==> src/rtl/seven_seg_pkg.sv <==
// Shared constants and helpers for the multiplexed 7-segment display driver.
package seven_seg_pkg;

  // All segments dark (active-low).
  localparam logic [6:0] SEG_OFF = 7'h7F;

  // Upper bound on scanned digits and the index width it implies.
  localparam int unsigned MAX_DIGITS = 8;
  localparam int unsigned MAX_IDX_W  = $clog2(MAX_DIGITS);

  // Active-low glyphs {g,f,e,d,c,b,a} for 0-9, A, b, C, d, E, F.
  localparam logic [6:0] GLYPHS [16] = '{
    7'h40, 7'h79, 7'h24, 7'h30, 7'h19, 7'h12, 7'h02, 7'h78,
    7'h00, 7'h10, 7'h08, 7'h03, 7'h46, 7'h21, 7'h06, 7'h0E
  };

  function automatic logic [6:0] hex_to_seg(input logic [3:0] hex);
    return GLYPHS[hex];
  endfunction

  // Digit-index width; a single digit still needs a 1-bit index.
  function automatic int unsigned idx_width(input int unsigned n);
    return (n > 1) ? $clog2(n) : 1;
  endfunction

endpackage

==> src/rtl/seven_seg_scan_timer.sv <==
// Slot counter and digit index for the display scan, with dead-time flag
// and a registered end-of-frame pulse.
module seven_seg_scan_timer
  import seven_seg_pkg::*;
#(
  parameter int unsigned NUM_DIGITS  = 4,
  parameter int unsigned REFRESH_DIV = 50000,
  parameter int unsigned DEAD_CYCLES = 2,
  localparam int unsigned IW         = idx_width(NUM_DIGITS)
) (
  input  logic          clk,
  input  logic          rst_n,
  input  logic          enable_i,
  output logic [IW-1:0] idx_o,
  output logic          dead_o,
  output logic          frame_done_o
);

  localparam int unsigned   CW       = $clog2(REFRESH_DIV);
  localparam logic [CW-1:0] CNT_LAST = CW'(REFRESH_DIV - 1);
  localparam logic [IW-1:0] IDX_LAST = IW'(NUM_DIGITS - 1);

  logic [CW-1:0] cnt_q, cnt_d;
  logic [IW-1:0] idx_q, idx_d;
  logic          fd_q, fd_d;
  logic          slot_end, frame_wrap;

  // Next-state: advance only while enabled, wrap slot then digit index.
  always_comb begin
    slot_end   = enable_i && (cnt_q == CNT_LAST);
    frame_wrap = slot_end && (idx_q == IDX_LAST);
    cnt_d      = cnt_q;
    idx_d      = idx_q;
    if (enable_i) begin
      if (slot_end) begin
        cnt_d = '0;
        idx_d = frame_wrap ? '0 : idx_q + IW'(1);
      end else begin
        cnt_d = cnt_q + CW'(1);
      end
    end
    fd_d = frame_wrap;
  end

  // Timer state registers.
  always_ff @(posedge clk or negedge rst_n) begin
    if (!rst_n) begin
      cnt_q <= '0;
      idx_q <= '0;
      fd_q  <= 1'b0;
    end else begin
      cnt_q <= cnt_d;
      idx_q <= idx_d;
      fd_q  <= fd_d;
    end
  end

  generate
    if (DEAD_CYCLES == 0) begin : g_no_dead
      assign dead_o = 1'b0;
    end else begin : g_dead
      assign dead_o = (cnt_q < CW'(DEAD_CYCLES));
    end
  endgenerate

  assign idx_o        = idx_q;
  assign frame_done_o = fd_q;

endmodule

==> src/rtl/seven_segment_scan_driver.sv <==
// Time-multiplexed N-digit common-anode 7-segment driver with per-digit
// dp/blanking, leading-zero suppression, dead-time and frame-synchronous
// value updates.
module seven_segment_scan_driver
  import seven_seg_pkg::*;
#(
  parameter int unsigned NUM_DIGITS  = 4,
  parameter int unsigned REFRESH_DIV = 50000,
  parameter int unsigned DEAD_CYCLES = 2
) (
  input  logic                    clk,
  input  logic                    rst_n,
  input  logic                    enable,
  input  logic                    load,
  input  logic [4*NUM_DIGITS-1:0] value_in,
  input  logic [NUM_DIGITS-1:0]   dp_in,
  input  logic [NUM_DIGITS-1:0]   blank_in,
  input  logic                    lz_suppress,
  output logic [6:0]              seg_out,
  output logic                    dp_out,
  output logic [NUM_DIGITS-1:0]   anode_out,
  output logic                    frame_done
);

  localparam int unsigned IW = idx_width(NUM_DIGITS);

  logic [IW-1:0] idx_w;
  logic          dead_w;
  logic          frame_done_w;

  seven_seg_scan_timer #(
    .NUM_DIGITS (NUM_DIGITS),
    .REFRESH_DIV(REFRESH_DIV),
    .DEAD_CYCLES(DEAD_CYCLES)
  ) u_timer (
    .clk         (clk),
    .rst_n       (rst_n),
    .enable_i    (enable),
    .idx_o       (idx_w),
    .dead_o      (dead_w),
    .frame_done_o(frame_done_w)
  );

  logic [4*NUM_DIGITS-1:0] pend_val_q, pend_val_d, disp_val_q, disp_val_d;
  logic [NUM_DIGITS-1:0]   pend_dp_q, pend_dp_d, disp_dp_q, disp_dp_d;
  logic [NUM_DIGITS-1:0]   pend_blank_q, pend_blank_d, disp_blank_q, disp_blank_d;
  logic                    pend_valid_q, pend_valid_d;
  logic [6:0]              seg_q, seg_d;
  logic                    dp_q, dp_d;
  logic [NUM_DIGITS-1:0]   anode_q, anode_d;

  logic [3:0]              nib [NUM_DIGITS];
  logic [NUM_DIGITS-1:0]   sup;
  logic                    lz_run;
  logic [3:0]              cur_nib;
  logic                    cur_sup, cur_dark;

  // Pending/display update. Commit happens while frame_done is high, i.e.
  // on the edge that registers the first slot of the new frame, so the pin
  // registers below read the post-commit value (disp_*_d) in that same edge.
  always_comb begin
    pend_val_d   = pend_val_q;
    pend_dp_d    = pend_dp_q;
    pend_blank_d = pend_blank_q;
    if (load) begin
      pend_val_d   = value_in;
      pend_dp_d    = dp_in;
      pend_blank_d = blank_in;
    end
    pend_valid_d = frame_done_w ? 1'b0 : (pend_valid_q | load);

    disp_val_d   = disp_val_q;
    disp_dp_d    = disp_dp_q;
    disp_blank_d = disp_blank_q;
    if (frame_done_w) begin
      if (load) begin
        disp_val_d   = value_in;
        disp_dp_d    = dp_in;
        disp_blank_d = blank_in;
      end else if (pend_valid_q) begin
        disp_val_d   = pend_val_q;
        disp_dp_d    = pend_dp_q;
        disp_blank_d = pend_blank_q;
      end
    end
  end

  // Leading-zero suppression: a zero run from the top digit down, digit 0 exempt.
  always_comb begin
    sup    = '0;
    lz_run = lz_suppress;
    for (int unsigned i = 0; i < NUM_DIGITS; i++) begin
      nib[i] = disp_val_d[4*i +: 4];
    end
    for (int unsigned i = NUM_DIGITS - 1; i > 0; i--) begin
      lz_run = lz_run && (nib[i] == 4'h0);
      sup[i] = lz_run;
    end
    cur_nib  = nib[idx_w];
    cur_sup  = sup[idx_w];
    cur_dark = cur_sup | disp_blank_d[idx_w];
  end

  // Pin values for the digit being scanned; disabled scan blanks anodes only.
  always_comb begin
    seg_d   = seg_q;
    dp_d    = dp_q;
    anode_d = '1;
    if (enable) begin
      seg_d = cur_sup ? SEG_OFF : hex_to_seg(cur_nib);
      dp_d  = ~(disp_dp_d[idx_w] & ~cur_sup);
      if (!dead_w && !cur_dark) begin
        anode_d[idx_w] = 1'b0;
      end
    end
  end

  // Load/commit and output registers.
  always_ff @(posedge clk or negedge rst_n) begin
    if (!rst_n) begin
      pend_val_q   <= '0;
      pend_dp_q    <= '0;
      pend_blank_q <= '0;
      pend_valid_q <= 1'b0;
      disp_val_q   <= '0;
      disp_dp_q    <= '0;
      disp_blank_q <= '0;
      seg_q        <= SEG_OFF;
      dp_q         <= 1'b1;
      anode_q      <= '1;
    end else begin
      pend_val_q   <= pend_val_d;
      pend_dp_q    <= pend_dp_d;
      pend_blank_q <= pend_blank_d;
      pend_valid_q <= pend_valid_d;
      disp_val_q   <= disp_val_d;
      disp_dp_q    <= disp_dp_d;
      disp_blank_q <= disp_blank_d;
      seg_q        <= seg_d;
      dp_q         <= dp_d;
      anode_q      <= anode_d;
    end
  end

  assign seg_out    = seg_q;
  assign dp_out     = dp_q;
  assign anode_out  = anode_q;
  assign frame_done = frame_done_w;

endmodule
==> config.mk <==
export PLATFORM = asap7
export DESIGN_NAME = seven_segment_scan_driver
export DESIGN_NICKNAME = d
export VERILOG_FILES = /design/src/rtl/seven_seg_pkg.sv /design/src/rtl/seven_seg_scan_timer.sv /design/src/rtl/seven_segment_scan_driver.sv
export SDC_FILE = /design/constraint.sdc
export NUM_CORES = 1
export LEC_CHECK = 0
export BUFFER_PORTS_ARGS = -buffer_cell BUFx2_ASAP7_75t_R
export CORE_MARGIN = 1
export CORE_UTILIZATION = 40
export CORNER = TC
export CTS_CLUSTER_DIAMETER = 20
export CTS_CLUSTER_SIZE = 16
export DETAILED_ROUTE_END_ITERATION = 16
export PLACE_DENSITY = 0.7
export SYNTH_ARGS = -nofsm -noshare
export SYNTH_HDL_FRONTEND = slang
export SYNTH_SLANG_ARGS = --single-unit
==> constraint.sdc <==
# times in ps, capacitances in fF
create_clock -name clk -period 967 [get_ports clk]
set_input_delay 241.75 -clock clk [delete_from_list [all_inputs] [get_ports clk]]
set_output_delay 241.75 -clock clk [all_outputs]
set_load 2 [all_outputs]
# Word-level counts from Yosys, hierarchy flattened
# Memories as Yosys holds them, arrays and structs flattened.
# Cells that the tools add are included.
[totals] regBits=80 romBits=112 wordCells=72 n_memories=1
[memory_table] name="(name not given)" depth=16 width=7 rd=1 rd_clocked_by_memory_dff=0 wr=0 line_no="seven_seg_pkg.sv:18" rtl="return GLYPHS[hex];"
[op_classes] add_sub_neg=2 order_cmp=5 eq_ne=2 mux=28 bitwise=8 n_reduce_logical=13
[ops] op="two-way mux 16 bit" count=4
[ops] op="two-way mux 4 bit" count=10
[ops] op="two-way mux 7 bit" count=3
[ops] op="adder 16 x 1 -> 16 bit, second input constant" count=1
[ops] op="== test 16 bit, second input constant" count=1
[ops] op="< comparator 16 x 2 -> 1 bit, second input constant" count=1
[ops] op="zero test 4 bit" count=3
[ops] op="binary-select mux 4 bit (select 2 bit)" count=1
[ops] op="logical AND 1 bit" count=7
[ops] op="binary-select mux 1 bit (select 2 bit)" count=3
[ops] op="greater-or-equal comparator 5 bit, second input constant" count=1
[ops] op="two-way mux 1 bit" count=5
[ops] op="inverter 4 -> 5 bit" count=1
[ops] op="inverter 4 bit" count=1
[ops] op="greater-or-equal comparator 3 bit, second input constant" count=1
[ops] op="< comparator 2 x 3 -> 1 bit, second input constant" count=1
[ops] op="inverter 2 -> 3 bit" count=1
[ops] op="adder 2 x 1 -> 2 bit, second input constant" count=1
[ops] op="demux 1 bit (select 2 bit)" count=1
[ops] op="== test 2 bit, second input constant" count=1
[ops] op="greater-or-equal comparator 2 x 1 -> 1 bit, second input constant" count=1
[ops] op="zero test 1 bit" count=2
[ops] op="two-way mux 2 bit" count=1
[ops] op="inverter 1 bit" count=2
[ops] op="3 further kinds" count=4

# Depth between registers and ports, before layout
# Gate-level depths: netlist of run 1.
[depth] depth_word=14 depth_mapped=12

# Modules after synthesis
# A second synthesis of run 1 with hierarchy kept.
[unflattened] hier_cells=429 area_unflattened_um2=64.065
[modules_own_cells] mod="seven_segment_scan_driver" instances=1 cells_each=343 area_each_um2=50.009 seq_area_each_um2=23.124
[modules_own_cells] mod="seven_seg_scan_timer" instances=1 cells_each=86 area_each_um2=14.055 seq_area_each_um2=7.203

# Least setup slack after synthesis of run 1
# Ideal clock, no wire load.
[synth_timing] path_type="input port to flip-flop" start="input enable" end="register u_timer.cnt_q[15]" setup_time_ps=18.6 arrival_time_ps=541.3 slack_ps=407.2 cell_stages=10 n_path_buf=2 cell_sequence="BUFx6f -> INVx4 -> OR5x1 -> OR3x1 -> BUFx6f -> OR3x1 -> OR4x1 -> NOR2x1 -> XNOR2x1 -> AND2x4"
[synth_via] elab_chain_len=2
[synth_rtl] item="start, declared" line_no="seven_segment_scan_driver.sv:13" rtl="input logic enable,"
[synth_rtl] item="logical AND 1 bit" line_no="seven_seg_scan_timer.sv:30" rtl="slot_end = enable_i && (cnt_q == CNT_LAST);"
[synth_rtl] item="two-way mux 16 bit" line_no="seven_seg_scan_timer.sv:35" rtl="if (slot_end) begin"
[synth_rtl] item="end signal, assigned" line_no="seven_seg_scan_timer.sv:52" rtl="cnt_q <= cnt_d;"
[synth_rtl] item="end, declared" line_no="seven_seg_scan_timer.sv:23" rtl="logic [CW-1:0] cnt_q, cnt_d;"
# Several ways; a longest one is shown, not always the timed one.
# A chain may end at the register's enable or synchronous reset.

# Worst setup path in the final report of run 1
[layout_timing] start="input load" end="register seg_q[0], in the netlist seg_out[0]"
[layout_via] elab_chain_len=10
[layout_rtl] item="start, declared" line_no="seven_segment_scan_driver.sv:14" rtl="input logic load,"
[layout_rtl] item="two-way mux 16 bit (*)" line_no="seven_segment_scan_driver.sv:76" rtl="if (load) begin"
[layout_rtl] item="two-way mux 16 bit (*)" line_no="seven_segment_scan_driver.sv:75" rtl="if (frame_done_w) begin"
[layout_rtl] item="net disp_val_d[9]" line_no="seven_segment_scan_driver.sv:44" rtl="logic [4*NUM_DIGITS-1:0] pend_val_q, pend_val_d, disp_val_q, disp_val_d;"
[layout_rtl] item="binary-select mux 4 bit (select 2 bit)" line_no="seven_segment_scan_driver.sv:99" rtl="cur_nib = nib[idx_w];"
[layout_rtl] item="two-way mux 4 bit (implied by the code) (2 in a row)" line_no="seven_segment_scan_driver.sv:99"
[layout_rtl] item="inverter 4 -> 5 bit (implied by the code)" line_no="seven_seg_pkg.sv:18"
[layout_rtl] item="memory (16 x 7 bit)"
[layout_rtl] item="two-way mux 7 bit (implied by the code) (2 in a row)" line_no="seven_seg_pkg.sv:18"
[layout_rtl] item="two-way mux 7 bit (*)" line_no="seven_segment_scan_driver.sv:110" rtl="seg_d = cur_sup ? SEG_OFF : hex_to_seg(cur_nib);"
[layout_rtl] item="end signal, assigned" line_no="seven_segment_scan_driver.sv:139" rtl="seg_q <= seg_d;"
[layout_rtl] item="end, declared" line_no="seven_segment_scan_driver.sv:48" rtl="logic [6:0] seg_q, seg_d;"
# The timed path passes the listed nets; every way through them passes the cells marked *. The select of a mux whose other input is x is not followed.

==> impl_metrics.py, run 1 <==
metrics = {
    "detailed_routing": {
        "wl_m2_um": 436,
        "antenna_violating_nets_post_route": 0,
        "wl_per_cell_um": 1.90,
        "routed-wl-m4_um": 97,
        "dr.first_iter.drc_count": 61,
        "detail_route.vias_per_cell": 6.90,
        "detailroute.via_count": 4146,
        "drcViolationCount": 0,
        "dr_wl_m3_um": 574,
        "firstDrtPassIters": 3,
        "postRouteWirelength_mm": 1.14,
    },
    "floorplanning": {
        "placementRows": 46,
        "core_um2": 155,
        "design.portCount": 42,
        "initial_utilization_pct": 40.4,
        "die_h_um": 14.5,
        "fp.dieArea_um2": 211,
        "die_x_um": 14.5,
    },
    "placement": {
        "placement.cell_area_um2": 69.2,
        "post-place-cells": 587,
        "post-place-ws_ps": 278,
        "dpl.hpwl_um": 819,
        "placement.io_buffers": 41,
        "gp_congestion": 0.561,
    },
    "cts": {
        "post-cts-setup-buffers": 0,
        "clock_buffer_depth": 2,
        "h_tree_lvls": 3,
        "clkSlewWorstSetupHoldPaths_ps": 23,
        "tritoncts": "done",
        "clock-root-buffer": "BUFx4_ASAP7_75t_R",
        "cts-buffers-inserted": 9,
        "clock_sink_count": 80,
        "post_cts.resized_instances": 0,
        "worst_skew_pair.late_latency_ps": 64,
        "post_cts_hold_buffer_count": 0,
    },
    "cells_and_area": {
        "layout-area-overhead-vs-synth_pct": 12.9,
        "final_cell_mix": "DFFASRHQNx1_ASAP7_75t_R (80), TIEHIx1_ASAP7_75t_R (80), BUFx2_ASAP7_75t_R (44), INVx1_ASAP7_75t_R (41), NOR2x1_ASAP7_75t_R (31)",
        "nFillCells": 770,
        "antenna_cells_inserted": 0,
        "layout.nets": 535,
        "fraction_of_final_layout_cells_with_drive_strength_greater_than_1_pct": 22.4,
        "layoutNonFillerInstCount": 601,
        "finalInstanceArea_um2": 70.7,
        "layout.core_utilization_pct": 45.6,
    },
    "global_route": {
        "grt_first_pass_wirelength_mm": 1.83,
        "first_global_vias": 3758,
        "overflow": 0,
        "grt_start_max_net_pins": 51,
        "grtUsageTotal_pct": 6.74,
        "grt.busiest_layer": "M2",
        "grtUsagem3_pct": 13.1,
        "global_route.usage.m2_pct": 15.4,
        "grt_util_m4_pct": 2.32,
    },
    "timing": {
        "finalCritPeriodShare_pct": 66.0,
        "worst_margin_slew_ps": 192,
        "setup_violations": 0,
        "timing.hold.ws_ps": 57.0,
        "clock.fmax_mhz": 1570,
        "worst_clock_skew_ps": 4.17,
        "final.setup.tns_ps": 0,
        "setup_ws_ps": 329,
        "grt_setup_unrepaired": "no",
        "timing.max_slew.rel_slack_pct": 39.9,
        "finalHoldViolCount": 0,
        "finalWorstPathRequiredPeriod_ps": 638,
        "report.final.slew_viol_count": 0,
    },
    "setup_path": {
        "criticalPathCategory": "in2reg",
        "worstPathMaxFanout": 50,
        "reg2reg_depth": 8,
        "worst_ep_required_time_ps": 1013,
        "worstSetupStartpointType": "input port",
        "end_kind": "flip-flop",
        "critPathArrivalTime_ps": 684,
    },
    "run": {
        "max_cap_viol_count": 0,
    },
    "synth": {
        "async_flop_share_pct": 100,
        "yosys_register_bits": 80,
        "ys_seq_area_share_pct": 48.4,
        "postSynthCellCount": 403,
        "post_synth_num_cell_types": 39,
        "netlist_area_um2": 62.6,
        "synth_warnings": 1,
        "ys_dominant_reg_cell": "DFFASRHQNx1_ASAP7_75t_R",
        "syn_area_per_cell_um2": 0.155,
    },
    "hold_path": {
        "holdCritPathClass": "reg2reg",
        "worstHoldPathCells": 1,
    },
    "power_and_ir_drop": {
        "vdd_ir_drop_max_mv": 0.934,
        "power.density_nw_per_um2": 3220,
        "p_leak_nw": 40.8,
        "finalPower_mw": 0.227,
    },
    "status": {
        "outcome": "completed",
    },
}
-- cell type report --
class	count	area, um2	area share (%)
Multi-Input combinational cell	248	27.5	38.8
Sequential cell	80	30.3	42.9
Clock buffer	14	1.52	2.15
Tie cell	80	3.50	4.95
Timing Repair Buffer	43	3.16	4.48
Inverter	44	2.03	2.87
Tap cell	92	2.68	3.80
-- sequential cells by signal, summed over array words and instances (netlist names) --
register / cells
seg_out: 7
anode_out: 4
pend_val_q: 16
u_timer.frame_done_o: 1
disp_blank_q: 4
pend_valid_q: 1
pend_dp_q: 4
u_timer.cnt_q: 16
disp_dp_q: 4
dp_out: 1
disp_val_q: 16
pend_blank_q: 4
u_timer.idx_o: 2
-- where the power goes --
part / total, mW / internal, mW / leakage [nW] / switching [mW]
clock network: 0.0584 / 0.0275 / 1.82 / 0.0308
logic: 0.0547 / 0.0274 / 24.4 / 0.0272
registers: 0.114 / 0.101 / 14.6 / 0.0133
total: 0.227 / 0.156 / 40.8 / 0.0714
-- worst paths after layout --
check | start | endpoint | slack, ps
min in group asynchronous | rst_n | pend_val_q[13] | 207
max in group asynchronous | rst_n | anode_out[0] | 597
hold / removal | seg_out[3] | seg_out[3] | 57
setup reg to reg | u_timer.frame_done_o | seg_out[0] | 487
hold reg to reg | seg_out[3] | seg_out[3] | 57
setup / recovery | load | seg_out[0] | 329
-- worst max-delay path: stages --
cell and delay, ps:
BUFx2_ASAP7_75t_R 14, BUFx3_ASAP7_75t_R 68, INVx2_ASAP7_75t_R 100, AO32x1_ASAP7_75t_R 57, AOI211x1_ASAP7_75t_R 25, AO22x1_ASAP7_75t_R 35, NOR2x1_ASAP7_75t_R 37, XNOR2x2_ASAP7_75t_R 38
OA211x2_ASAP7_75t_R 24, OA22x2_ASAP7_75t_R 22
-- metal layers --
metal / up-vias / share of wire (%)
M1: 1540 / -
M2: 2336 / 38
M3: 233 / 50
M4: 37 / 8.5
M5: 0 / 2.9
M6: 0 / 0
M7: - / 0
-- cell families after synthesis --
logic type | Yosys count | synth area share [%]
adder cells (fa/ha/maj) | 1 | 0.210
flip-flops | 80 | 48.4
AND/OR/NAND/NOR | 112 | 16.5
buffers and inverters | 74 | 7.64
AO/OA/AOI/OAI | 124 | 24.3
other | 1 | 0.0699
XOR/XNOR | 11 | 2.84
-- synthesized netlist by cell type, types with 8 or more instances --
cell type                count  area (um2)
AND3x1_ASAP7_75t_R          19        1.66
OR3x1_ASAP7_75t_R           11       0.962
AO32x1_ASAP7_75t_R          16        1.87
BUFx2_ASAP7_75t_R           19        1.39
DFFASRHQNx1_ASAP7_75t_R     80        30.3
INVx1_ASAP7_75t_R           41        1.79
OR2x2_ASAP7_75t_R            9       0.787
NOR2x1_ASAP7_75t_R          31        2.71
OAI21x1_ASAP7_75t_R          8       0.933
AO21x1_ASAP7_75t_R          30        2.62
AOI21x1_ASAP7_75t_R         10        1.17
AOI211x1_ASAP7_75t_R        17        2.97
AO22x1_ASAP7_75t_R          24        3.15
AND2x2_ASAP7_75t_R          17        1.49
No activity file was read; power rests on OpenSTA's default activity.
==> inputs of run 2 (changes only) <==
- PLACE_DENSITY: 0.7 -> 0.72
- clock period: 967 -> 530 ps (I/O delays scaled with it)
==> impl_metrics.py, run 2 (synthesis gave the netlist of run 1 again) <==
metrics = {
    "power_and_ir_drop": {
        "power.density_nw_per_um2": 6010,
        "power_share_of_the_combinational_group_pct": 23.6,
        "power.switching_mw": 0.139,
        "clock_power_share_pct": 27.7,
        "seq_power_share_pct": 48.7,
        "cell_internal_pwr_mw": 0.290,
        "power.switching_fraction_pct": 32.3,
        "vdd_ir_drop_max_mv": 2.11,
        "p_leak_nw": 42.1,
    },
    "global_route": {
        "grt_util_m4_pct": 1.81,
        "grt_start_max_net_pins": 43,
        "global_route.usage.m2_pct": 16.0,
        "overflow": 0,
        "grtUsageTotal_pct": 7.17,
        "grt_first_pass_wirelength_mm": 1.93,
        "grt.busiest_layer": "M2",
        "grtUsagem3_pct": 14.2,
        "first_global_vias": 3882,
    },
    "status": {
        "outcome": "completed",
    },
    "cts": {
        "clock_buffer_depth": 2,
        "clock-root-buffer": "BUFx4_ASAP7_75t_R",
        "post-cts-setup-buffers": 0,
        "clock_sink_count": 80,
        "cts-buffers-inserted": 9,
        "post_cts.resized_instances": 0,
        "tritoncts": "done",
        "clkSlewWorstSetupHoldPaths_ps": 26,
        "worst_skew_pair.late_latency_ps": 65,
        "post_cts_hold_buffer_count": 0,
        "h_tree_lvls": 3,
    },
    "setup_path": {
        "critPathArrivalTime_ps": 451,
        "end_kind": "flip-flop",
        "criticalPathCategory": "in2reg",
        "timing.reg2reg.setup_slack_ps": 147,
        "worstSetupStartpointType": "input port",
        "worstPathMaxFanout": 8,
        "worst_ep_required_time_ps": 576,
    },
    "floorplanning": {
        "fp.dieArea_um2": 211,
        "core_um2": 155,
        "die_x_um": 14.5,
        "placementRows": 46,
        "design.portCount": 42,
        "die_h_um": 14.5,
        "initial_utilization_pct": 40.4,
    },
    "timing": {
        "worst_margin_slew_ps": 196,
        "report.final.slew_viol_count": 0,
        "finalHoldViolCount": 0,
        "clock.fmax_mhz": 2470,
        "setup_ws_ps": 126,
        "grt_setup_unrepaired": "no",
        "setup_violations": 0,
        "final.setup.tns_ps": 0,
        "worst_clock_skew_ps": 4.34,
        "finalWorstPathRequiredPeriod_ps": 404,
        "finalCritPeriodShare_pct": 76.3,
        "timing.max_slew.rel_slack_pct": 38.8,
    },
    "detailed_routing": {
        "postRouteWirelength_mm": 1.20,
        "antenna_violating_nets_post_route": 0,
        "detail_route.vias_per_cell": 6.96,
        "detailroute.via_count": 4231,
        "drcViolationCount": 0,
        "wl_per_cell_um": 1.97,
        "dr.first_iter.drc_count": 130,
        "firstDrtPassIters": 3,
    },
    "cells_and_area": {
        "final_cell_mix": "DFFASRHQNx1_ASAP7_75t_R (80), TIEHIx1_ASAP7_75t_R (80), BUFx2_ASAP7_75t_R (42), INVx1_ASAP7_75t_R (41), NOR2x1_ASAP7_75t_R (31)",
        "layout.nets": 540,
        "layout-area-overhead-vs-synth_pct": 14.1,
        "antenna_cells_inserted": 0,
        "fraction_of_final_layout_cells_with_drive_strength_greater_than_1_pct": 23.4,
        "layout.core_utilization_pct": 46.1,
        "largestRegisters": "disp_val_q (16), pend_val_q (16), u_timer.cnt_q (16)",
    },
    "placement": {
        "dpl.hpwl_um": 862,
        "post-place-ws_ps": 64.5,
        "gp_congestion": 0.572,
        "placement.io_buffers": 41,
    },
    "hold_path": {
        "holdCritPathClass": "reg2reg",
    },
    "run": {
        "max_cap_viol_count": 0,
    },
}
==> run 2: worst paths after layout <==
path / end / start / cells past startpoint
worst max-delay path: u_timer.cnt_q[15] / enable / 9
worst min register to register: seg_out[3] / seg_out[3] / 1
worst min-delay path: seg_out[3] / seg_out[3] / 1
worst max register to register: seg_out[0] / u_timer.frame_done_o / 8
max in group asynchronous: pend_valid_q / rst_n / 2
min in group asynchronous: u_timer.cnt_q[0] / rst_n / 1
==> run 2: routing by layer <==
layer,routed length (um),vias to the layer above
M7,0,-
M6,0,0
M5,54,0
M4,85,44
M3,617,230
M2,443,2405
M1,-,1552
==> run 2: power groups by stage <==
| stage | Combinational, mW | Sequential (mW) | Clock (mW) |
|---|---|---|---|
| final | 0.101 | 0.209 | 0.119 |
| after global routing | 0.106 | 0.211 | 0.126 |
| after CTS | 0.101 | 0.209 | 0.120 |
| after detailed placement | 0.101 | 0.213 | 0 |
| after global placement | 0.0994 | 0.212 | 0 |
| after floorplan | 0.0882 | 0.206 | 0 |
==> run 2: final cells by class <==
cell class | count | area (um2)
Tie cell | 80 | 3.50
Sequential cell | 80 | 30.3
Multi-Input combinational cell | 248 | 27.5
Clock inverter | 3 | 0.277
Inverter | 44 | 2.03
Timing Repair Buffer | 48 | 3.60
Clock buffer | 13 | 1.55
Fill cell | 778 | 83.5
Tap cell | 92 | 2.68
==> run 2: worst max-delay path: stages <==
cell	delay, ps
BUFx2_ASAP7_75t_R	31
INVx4_ASAP7_75t_R	20
OR5x1_ASAP7_75t_R	66
OR3x1_ASAP7_75t_R	39
OR3x1_ASAP7_75t_R	44
OR4x1_ASAP7_75t_R	50
NOR2x1_ASAP7_75t_R	17
XNOR2x1_ASAP7_75t_R	24
AND2x4_ASAP7_75t_R	22
==> run 2: metrics by stage <==
step                power [mW]  cell area (um2)  cells  hold slack [ps]
floorplan                0.294             66.1    482             55.0
global placement         0.312             69.6    592             58.6
detailed placement       0.314             69.6    592             58.6
CTS                      0.430             71.4    608             57.8
global route             0.443             71.4    608             59.4
finish                   0.429             71.4    608             57.3
